==> config.mk <==
export PLATFORM = ihp-sg13g2
export DESIGN_NAME = piso_serializer_flat
export DESIGN_NICKNAME = d
export VERILOG_FILES = /design/src/rtl/piso_serializer_pkg.sv /design/src/rtl/piso_serializer_if.sv /design/src/rtl/piso_serializer_bit_counter.sv /design/src/rtl/piso_serializer.sv /design/src/flat_wrapper.sv
export SDC_FILE = /design/constraint.sdc
export NUM_CORES = 1
export LEC_CHECK = 0
export BUFFER_PORTS_ARGS = -buffer_cell sg13g2_buf_1
export CAP_MARGIN = 25
export CORE_AREA = 20 20 83 86
export CTS_BUF_LIST = sg13g2_buf_4 sg13g2_buf_8
export DETAILED_ROUTE_END_ITERATION = 8
export DIE_AREA = 0 0 103 106
export RECOVER_POWER = 100
export SLEW_MARGIN = 40
export SYNTH_ARGS = -nofsm -noshare
export SYNTH_HDL_FRONTEND = slang
export SYNTH_SLANG_ARGS = --single-unit
==> constraint.sdc <==
create_clock -name i_clk -period 1.1 [get_ports i_clk]
set_clock_uncertainty 0.2 [all_clocks]
set_input_delay 0.165 -clock i_clk [delete_from_list [all_inputs] [get_ports i_clk]]
set_output_delay 0.165 -clock i_clk [all_outputs]
set_load 0.005 [all_outputs]
==> src/rtl/piso_serializer_pkg.sv <==
// Shared types and helpers for the parallel-in serial-out serializer.
//   state_e : FSM encoding (ST_IDLE, ST_SHIFT, ST_PARITY)
//   cnt_w() : bit-counter width for a given frame width, $clog2(width+1)
package piso_serializer_pkg;

  typedef enum logic [1:0] {
    ST_IDLE   = 2'd0,
    ST_SHIFT  = 2'd1,
    ST_PARITY = 2'd2
  } state_e;

  function automatic int unsigned cnt_w(input int unsigned width);
    return $clog2(width + 1);
  endfunction

endpackage

==> src/rtl/piso_serializer_if.sv <==
// Handshake and serial-output bundle of the serializer.
//   din        : parallel word to serialize (producer -> serializer)
//   din_valid  : din is presented
//   din_ready  : serializer accepts din on this edge
//   sout       : serial bit
//   sout_valid : sout carries a frame bit this cycle
//   busy       : frame in progress
//   frame_done : cycle carrying the final bit of a frame
// master = producer/consumer side, slave = serializer side.
interface piso_serializer_if #(
  parameter int unsigned WIDTH = 4
) ();

  logic [WIDTH-1:0] din;
  logic             din_valid;
  logic             din_ready;
  logic             sout;
  logic             sout_valid;
  logic             busy;
  logic             frame_done;

  modport master (
    output din,
    output din_valid,
    input  din_ready,
    input  sout,
    input  sout_valid,
    input  busy,
    input  frame_done
  );

  modport slave (
    input  din,
    input  din_valid,
    output din_ready,
    output sout,
    output sout_valid,
    output busy,
    output frame_done
  );

endinterface

==> src/rtl/piso_serializer_bit_counter.sv <==
// Frame bit counter: counts 0..WIDTH-1 and saturates on the last value.
//   i_clk  : clock
//   i_rst  : synchronous active-high reset (count -> 0)
//   i_load : restart the count at 0 (takes priority over i_en)
//   i_en   : advance the count
//   o_cnt  : current bit index
//   o_tc   : terminal count, high while o_cnt == WIDTH-1
module piso_serializer_bit_counter
  import piso_serializer_pkg::*;
#(
  parameter int unsigned WIDTH = 4,
  parameter int unsigned CNT_W = cnt_w(WIDTH)
) (
  input  logic             i_clk,
  input  logic             i_rst,
  input  logic             i_load,
  input  logic             i_en,
  output logic [CNT_W-1:0] o_cnt,
  output logic             o_tc
);

  localparam logic [CNT_W-1:0] LAST = CNT_W'(WIDTH - 1);

  logic [CNT_W-1:0] r_cnt;

  always_ff @(posedge i_clk) begin
    if (i_rst) begin
      r_cnt <= '0;
    end else if (i_load) begin
      r_cnt <= '0;
    end else if (i_en && (r_cnt != LAST)) begin
      r_cnt <= r_cnt + CNT_W'(1);
    end
  end

  assign o_cnt = r_cnt;
  assign o_tc  = (r_cnt == LAST);

endmodule

==> src/rtl/piso_serializer.sv <==
// Parallel-in serial-out serializer. Accepts a WIDTH-bit word on a valid/ready
// handshake and emits it one bit per clock on sout, with gapless back-to-back frames.
// Optional feature macro: PIPO_PARITY_EN appends an even-parity bit to every frame.
//   i_clk : clock, all state updates on posedge
//   i_rst : synchronous active-high reset; aborts any frame in progress
//   bus   : piso_serializer_if.slave (din/din_valid/din_ready, sout/sout_valid,
//           busy, frame_done)
// Parameters: WIDTH (>=2) data bits per frame; MSB_FIRST selects din[WIDTH-1] or din[0]
// as the first bit on the line.
module piso_serializer
  import piso_serializer_pkg::*;
#(
  parameter int unsigned WIDTH     = 4,
  parameter bit          MSB_FIRST = 1'b1
) (
  input  logic                 i_clk,
  input  logic                 i_rst,
  piso_serializer_if.slave     bus
);

  localparam int unsigned CNT_W = cnt_w(WIDTH);
  localparam logic [CNT_W-1:0] PRE_LAST = CNT_W'(WIDTH - 2);
`ifdef PIPO_PARITY_EN
  localparam bit PARITY_EN = 1'b1;
`else
  localparam bit PARITY_EN = 1'b0;
`endif

  state_e           r_state;
  logic [WIDTH-1:0] r_shift;
  logic             r_sout;
  logic             r_sout_valid;
  logic             r_frame_done;
`ifdef PIPO_PARITY_EN
  logic             r_par;
`endif

  logic             w_ready;
  logic             w_accept;
  logic             w_final;
  logic             w_tc;
  logic             w_cnt_en;
  logic [CNT_W-1:0] w_cnt;
  logic             w_first_bit;
  logic             w_next_bit;
  logic [WIDTH-1:0] w_shift_nxt;

  // Final-bit cycle: the only SHIFT/PARITY cycle in which a new word may be taken.
`ifdef PIPO_PARITY_EN
  assign w_final = (r_state == ST_PARITY);
`else
  assign w_final = (r_state == ST_SHIFT) && w_tc;
`endif

  assign w_ready  = !i_rst && ((r_state == ST_IDLE) || w_final);
  assign w_accept = bus.din_valid && w_ready;
  assign w_cnt_en = (r_state == ST_SHIFT) && !w_accept;

  // The bit on the line always sits at the outgoing end of r_shift, so the next
  // bit is its neighbour and the register moves one place per cycle.
  assign w_first_bit = MSB_FIRST ? bus.din[WIDTH-1] : bus.din[0];
  assign w_next_bit  = MSB_FIRST ? r_shift[WIDTH-2] : r_shift[1];
  assign w_shift_nxt = MSB_FIRST ? (r_shift << 1) : (r_shift >> 1);

  piso_serializer_bit_counter #(
    .WIDTH (WIDTH),
    .CNT_W (CNT_W)
  ) u_bit_counter (
    .i_clk  (i_clk),
    .i_rst  (i_rst),
    .i_load (w_accept),
    .i_en   (w_cnt_en),
    .o_cnt  (w_cnt),
    .o_tc   (w_tc)
  );

  always_ff @(posedge i_clk) begin
    if (i_rst) begin
      r_state      <= ST_IDLE;
      r_shift      <= '0;
      r_sout       <= 1'b0;
      r_sout_valid <= 1'b0;
      r_frame_done <= 1'b0;
`ifdef PIPO_PARITY_EN
      r_par        <= 1'b0;
`endif
    end else if (w_accept) begin
      // New frame: first bit goes out on the very edge that captures the word.
      r_state      <= ST_SHIFT;
      r_shift      <= bus.din;
      r_sout       <= w_first_bit;
      r_sout_valid <= 1'b1;
      r_frame_done <= 1'b0;
`ifdef PIPO_PARITY_EN
      r_par        <= ^bus.din;
`endif
    end else begin
      unique case (r_state)
        ST_IDLE: begin
          r_sout       <= 1'b0;
          r_sout_valid <= 1'b0;
          r_frame_done <= 1'b0;
        end
        ST_SHIFT: begin
          if (w_tc) begin
`ifdef PIPO_PARITY_EN
            r_state      <= ST_PARITY;
            r_sout       <= r_par;
            r_sout_valid <= 1'b1;
            r_frame_done <= 1'b1;
`else
            r_state      <= ST_IDLE;
            r_sout       <= 1'b0;
            r_sout_valid <= 1'b0;
            r_frame_done <= 1'b0;
`endif
          end else begin
            r_shift      <= w_shift_nxt;
            r_sout       <= w_next_bit;
            r_sout_valid <= 1'b1;
            // Moving onto the last data bit; that ends the frame unless parity follows.
            r_frame_done <= !PARITY_EN && (w_cnt == PRE_LAST);
          end
        end
`ifdef PIPO_PARITY_EN
        ST_PARITY: begin
          r_state      <= ST_IDLE;
          r_sout       <= 1'b0;
          r_sout_valid <= 1'b0;
          r_frame_done <= 1'b0;
        end
`endif
        default: begin
          r_state      <= ST_IDLE;
          r_sout       <= 1'b0;
          r_sout_valid <= 1'b0;
          r_frame_done <= 1'b0;
        end
      endcase
    end
  end

  assign bus.din_ready  = w_ready;
  assign bus.sout       = r_sout;
  assign bus.sout_valid = r_sout_valid;
  assign bus.busy       = (r_state != ST_IDLE);
  assign bus.frame_done = r_frame_done;

endmodule
==> src/flat_wrapper.sv <==
// flat-port wrapper written by rule: the top's interface ports become plain ports
module piso_serializer_flat import piso_serializer_pkg::*;
#(
  parameter int unsigned WIDTH     = 4,
  parameter bit          MSB_FIRST = 1'b1
)
  (i_clk, i_rst, bus_din, bus_din_valid, bus_din_ready, bus_sout, bus_sout_valid, bus_busy, bus_frame_done);
  piso_serializer_if #(.WIDTH(WIDTH)) bus_i ();
  input  logic i_clk;
  input  logic i_rst;
  input wire logic [$bits(bus_i.din)-1:0] bus_din;
  input wire logic [$bits(bus_i.din_valid)-1:0] bus_din_valid;
  output wire logic [$bits(bus_i.din_ready)-1:0] bus_din_ready;
  output wire logic [$bits(bus_i.sout)-1:0] bus_sout;
  output wire logic [$bits(bus_i.sout_valid)-1:0] bus_sout_valid;
  output wire logic [$bits(bus_i.busy)-1:0] bus_busy;
  output wire logic [$bits(bus_i.frame_done)-1:0] bus_frame_done;
  assign bus_i.din = bus_din;
  assign bus_i.din_valid = bus_din_valid;
  assign bus_din_ready = bus_i.din_ready;
  assign bus_sout = bus_i.sout;
  assign bus_sout_valid = bus_i.sout_valid;
  assign bus_busy = bus_i.busy;
  assign bus_frame_done = bus_i.frame_done;
  piso_serializer #(.WIDTH(WIDTH), .MSB_FIRST(MSB_FIRST)) u_core (.i_clk(i_clk), .i_rst(i_rst), .bus(bus_i));
endmodule
[Word level (Yosys, flattened, before mapping)]
Index checks and enable logic that the tools add are counted.
Storage, ports and cells
  input port bits: 7
  register bits after elaboration: 11
  logic and storage cells: 46
  output and inout port bits: 5
Operators by class
  add/sub/neg operators: 1
  multiplexer cells: 12
  reduce and logical (&&, ||, !) cells: 16
  equal/unequal tests: 8
  bitwise gates (word level): 2
Operators by type and width (count)
  3-bit 2-to-1 mux: 3
  1-bit 2-to-1 mux: 7
  3-bit by 2-bit == test with 1-bit output (second input constant): 2
  2-bit by 1-bit inequality test with 1-bit output (second input constant): 3
  2-bit AND reduction: 3
  1-bit logical AND: 5
  2-bit one-hot mux with 2 select lines: 1
  2-bit nonzero test: 2
  4-bit OR reduction: 1
  3-bit by 1-bit adder with 3-bit output (second input constant): 1
  3-bit by 1-bit inequality test with 1-bit output (second input constant): 1
  3-bit by 2-bit inequality test with 1-bit output (second input constant): 1
  2-bit by 1-bit == test with 1-bit output (second input constant): 1
  1-bit zero test: 2
  2-bit zero test: 1
  2-bit 2-to-1 mux: 1
  1-bit NOT: 2
  2-bit OR reduction: 1
  1-bit logical OR: 1

[Logic depth before layout (Yosys ltp)]
  depth after elaboration: 8
  gate-level depth with buffers: 4
  depth with buffers taken out: 3

[Modules after synthesis]
From an unflattened synthesis, not the netlist that was laid out.
Second synthesis, totals
  cell total of the unflattened synthesis: 48
  area total of the unflattened synthesis: 905.4 µm²
By module, submodules not included
  piso_serializer: times used 1, area each 578.8 µm², cells an instance 32, seq. area each 342.9 µm²
  piso_serializer_bit_counter: times used 1, area each 326.6 µm², cells an instance 16, seq. area each 147.0 µm²

[Least setup slack after synthesis]
Ideal clock, no wire load.
  path type: reg2reg
  start point: reg u_core.u_bit_counter.r_cnt[0] (netlist: u_core.u_bit_counter.o_cnt[0])
  end point: reg u_core.r_sout (netlist: u_core.bus.sout)
  stages on the path, launching flop included: 5
  arrival time: 0.570 ns
  data required time: 0.776 ns
  buffers on the path: 1
  setup slack: 0.206 ns
  clock period less this slack: 0.894 ns
  cell sequence: dfrbpq_1 > nand3b_1 > buf_4 > a21o_1 > a21oi_1
Between the ends
  cells in the longest elaborated chain, start to end: 6
  elaborated cells on any way between the ends: 8
  those cells by class: 1 x eq/ne; 3 x mux; 4 x reduce/logical
Ends and longest elaborated chain
  start, declared: RTL line piso_serializer_bit_counter.sv:24  | logic [CNT_W-1:0] r_cnt;
  start signal, assigned: RTL line piso_serializer_bit_counter.sv:32  | r_cnt <= r_cnt + CNT_W'(1);
  3-bit by 2-bit == test with 1-bit output (*): RTL line piso_serializer_bit_counter.sv:37  | assign o_tc = (r_cnt == LAST);
  1-bit logical AND: RTL line piso_serializer.sv:52  | assign w_final = (r_state == ST_SHIFT) && w_tc;
  1-bit logical OR: RTL line piso_serializer.sv:55  | assign w_ready = !i_rst && ((r_state == ST_IDLE) || w_final);
  1-bit logical AND: RTL line piso_serializer.sv:55
  1-bit logical AND: RTL line piso_serializer.sv:56  | assign w_accept = bus.din_valid && w_ready;
  1-bit 2-to-1 mux (*): RTL line piso_serializer.sv:87  | end else if (w_accept) begin
  end signal, assigned: RTL line piso_serializer.sv:91  | r_sout <= w_first_bit;
  end signal, assigned: RTL line piso_serializer.sv:119  | r_sout <= w_next_bit;
  end, declared: RTL line piso_serializer.sv:31  | logic r_sout;
Every way passes the cells marked *; elsewhere a longest branch is shown, timed or not.
A chain may end at the register's enable or synchronous reset.

[Worst setup path in the final report]
  start point: reg u_core.u_bit_counter.r_cnt[2] (netlist: u_core.u_bit_counter.o_cnt[2])
  end point: out bus_din_ready
Between the ends
  cells in the longest elaborated chain, start to end: 4
Ends and longest elaborated chain
  3-bit by 2-bit == test with 1-bit output: RTL line piso_serializer_bit_counter.sv:37
  1-bit logical AND: RTL line piso_serializer.sv:52
  1-bit logical OR: RTL line piso_serializer.sv:55
  1-bit logical AND: RTL line piso_serializer.sv:55
  end, declared: RTL line flat_wrapper.sv:13  | output wire logic [$bits(bus_i.din_ready)-1:0] bus_din_ready;
No other way between the ends.

==> results.tsv <==
metric	value	unit
status	finished, final reports clean	
final period utilization	99.6	%
Fill cells	270	
CP peak stage delay	0.19	ns
sequential element share of the synthesized area	54.1	%
crit path cell chain	nand3b_1, buf_2, a21oi_2, buf_2	
Worst path slowest cell	dfrbpq_2	
CTS Buf Count	3	
final hold vios	0	
Power Total	0.764	mW
hold path cells	4	
initial antenna violation count	0	
Hold WS	0.0359	ns
Most common cell on crit path	buf_2	
drt initial violations	28	
Mapped Area	905	sq um
Critical Path RT	0.73	ns
RSZ-0062 raised after global routing	yes	
largest cells by area after synthesis	dfrbpq_1 (54%), and3_1 (4.2%), nor2_1 (4.0%), nor2b_1 (4.0%), a221oi_1 (3.2%)	
Sink Count	10	
diode count	0	
#FFs+latches synth	10	
Synth area leader	dfrbpq_1	
fin nets	95	
vias per cell	5.02	
Metal3 usage	3.72	%
DRT Pass-1 Iters	2	
Worst slew margin	94.4	%
Avg Cell Area, Syn	16.8	sq um
synth cell count leaders	dfrbpq_1 (10), nor2_1 (5), inv_1 (4), nand2_1 (4), nor2b_1 (4)	
vias in the first global route	460	
dpl ws	0.0981	ns
Worst-path clk slew	0.04	ns
Slew Limit Fails	0	
clk buf depth	2	
Synth cell types	21	
root buf cell	buf_4	
Hold WC Path Type	input pin to flop	
nature of the critical path endpoint	output port	
crit path max fanout	2	
maximum VDD drop	7.87	mV
GRT Residual Overflow	0	
Area growth, synth to finish	29.3	%
Placement Cell Area	1050	sq um
first-pass GRT wire length	2780	um
Finished Cell Area	1170	sq um
max-fanout violation count	0	
H-tree lvl count	1	
IO buf count	11	
num rows	16	
FF-to-FF path depth	5	
Yosys top cell area share	54.1	%
Peak Freq	912	MHz
n_taps	0	
Routed WL	1630	um
GR Layer Usage Metal4	0	%
I/O pin count	12	
TritonCTS clock tree	done	
final worst slack	0.00388	ns
YS warnings	1	
Final min period	1.10	ns
Die ar.	10900	sq um
Mapped Cells	54	
Worst EP arrival	0.73	ns
Worst-Margin Slew	0.141	ns
top-count cell post-synth	dfrbpq_1	
Max Cap Viol	0	
Starting Density	24.0	%
Avg WL per Cell	18.9	um
DRC viols	0	
Startpoint Class	flop	
Most Used Layer, Global Route	Metal2	
ratio of cells with drive above 1 in the final layout	14.0	%
chip height	106	um
final setup fails	0	
ys flop type	dfrbpq_1	
via count	432	
GPL Wtd Cong	0.472	
largest net degree at the start of global routing	9	
Core ar.	3770	sq um
Setup Crit Path Kind	flop to output port	
grt Metal2 use	6.39	%
Final ANT Viol Nets	0	
pwr dens	653	nW/um^2
chip width	103	um
worst skew pair latency	0.17	ns
GR Util All Layers	2.43	%
leakage	164	nW
-- cell usage in the layout (no fill, tap or decap), types with 2 or more instances in the layout --
cell / n
nor2b_1: 4
buf_4: 3
nor3_1: 3
tiehi: 10
o21ai_1: 3
inv_1: 4
dfrbpq_1: 6
a21oi_1: 2
and3_1: 3
and2_1: 2
buf_2: 4
nor2_1: 5
buf_1: 19
a221oi_1: 2
nand2_1: 4
dfrbpq_2: 4
-- kinds of logic after synthesis --
family | share of synthesized area (%)
simple gates | 24.0
xor+xnor | 1.60
buf+inv | 7.01
compound gates | 12.4
flops | 54.1
other cells | 0.802
-- timing repair --
item                                   CTS  global route
endpoints found under the hold margin    1             0
setup buffers                            6             2
resized for setup                        6             1
hold buffers                             1             0
pin swaps                                2             2
setup endpoints to repair                1             6
-- per-stage QoR --
| step | instances | setup TNS (ns) | util [%] |
|---|---|---|---|
| 2_1_floorplan | 63 | 0 | - |
| 3_3_place_gp | 76 | 0 | 27.9 |
| 3_5_place_dp | 76 | 0 | 27.9 |
| 4_1_cts | 86 | 0 | 31.0 |
| 5_1_grt | 86 | -0.0388 | 31.0 |
| 6_report | 86 | 0 | 31.0 |
-- layout make-up --
type / count / area [sq um] / area share [%]
sequential: 10 / 497 / 42.5
multi-input combinational: 35 / 345 / 29.5
timing repair buffer: 24 / 191 / 16.3
tie: 10 / 72.6 / 6.20
clock buffer: 3 / 43.5 / 3.72
inverter: 4 / 21.8 / 1.86
-- layer usage --
layer	up-vias	part of all wire [%]	routed length (um)
Metal1	245	-	-
Metal2	181	57	929
Metal3	6	42	687
Metal4	0	0.74	12
Metal5	-	0	0
-- registers in the layout, summed over array words and instances, names as in the netlist --
register,cells
u_core.u_bit_counter.o_cnt,3
u_core.bus.frame_done,1
u_core.r_state,1
u_core.bus.sout_valid,1
u_core.bus.sout,1
u_core.r_shift,3
-- critical path: cells and delay by family, from the launching register on --
family | cells | cell delay, ns
flops | 1 | 0.19
simple gates | 1 | 0.12
buf+inv | 2 | 0.20
compound gates | 1 | 0.06
-- final timing paths --
kind	slack [ns]	endpoint	start
worst max-delay path	0.004	bus_din_ready	u_core.u_bit_counter.o_cnt[2]
worst min-delay path	0.04	u_core.r_shift[0]	bus_din[0]
worst max register to register	0.07	u_core.r_shift[1]	u_core.u_bit_counter.o_cnt[2]
worst min register to register	0.12	u_core.bus.sout	u_core.r_shift[2]
-- where the power goes --
| group | switching, mW | internal, mW |
|---|---|---|
| logic | 0.0358 | 0.0317 |
| registers | 0.00715 | 0.516 |
| clock network | 0.0732 | 0.0999 |
| total | 0.116 | 0.647 |
No activity file was read; power rests on OpenSTA's default activity.
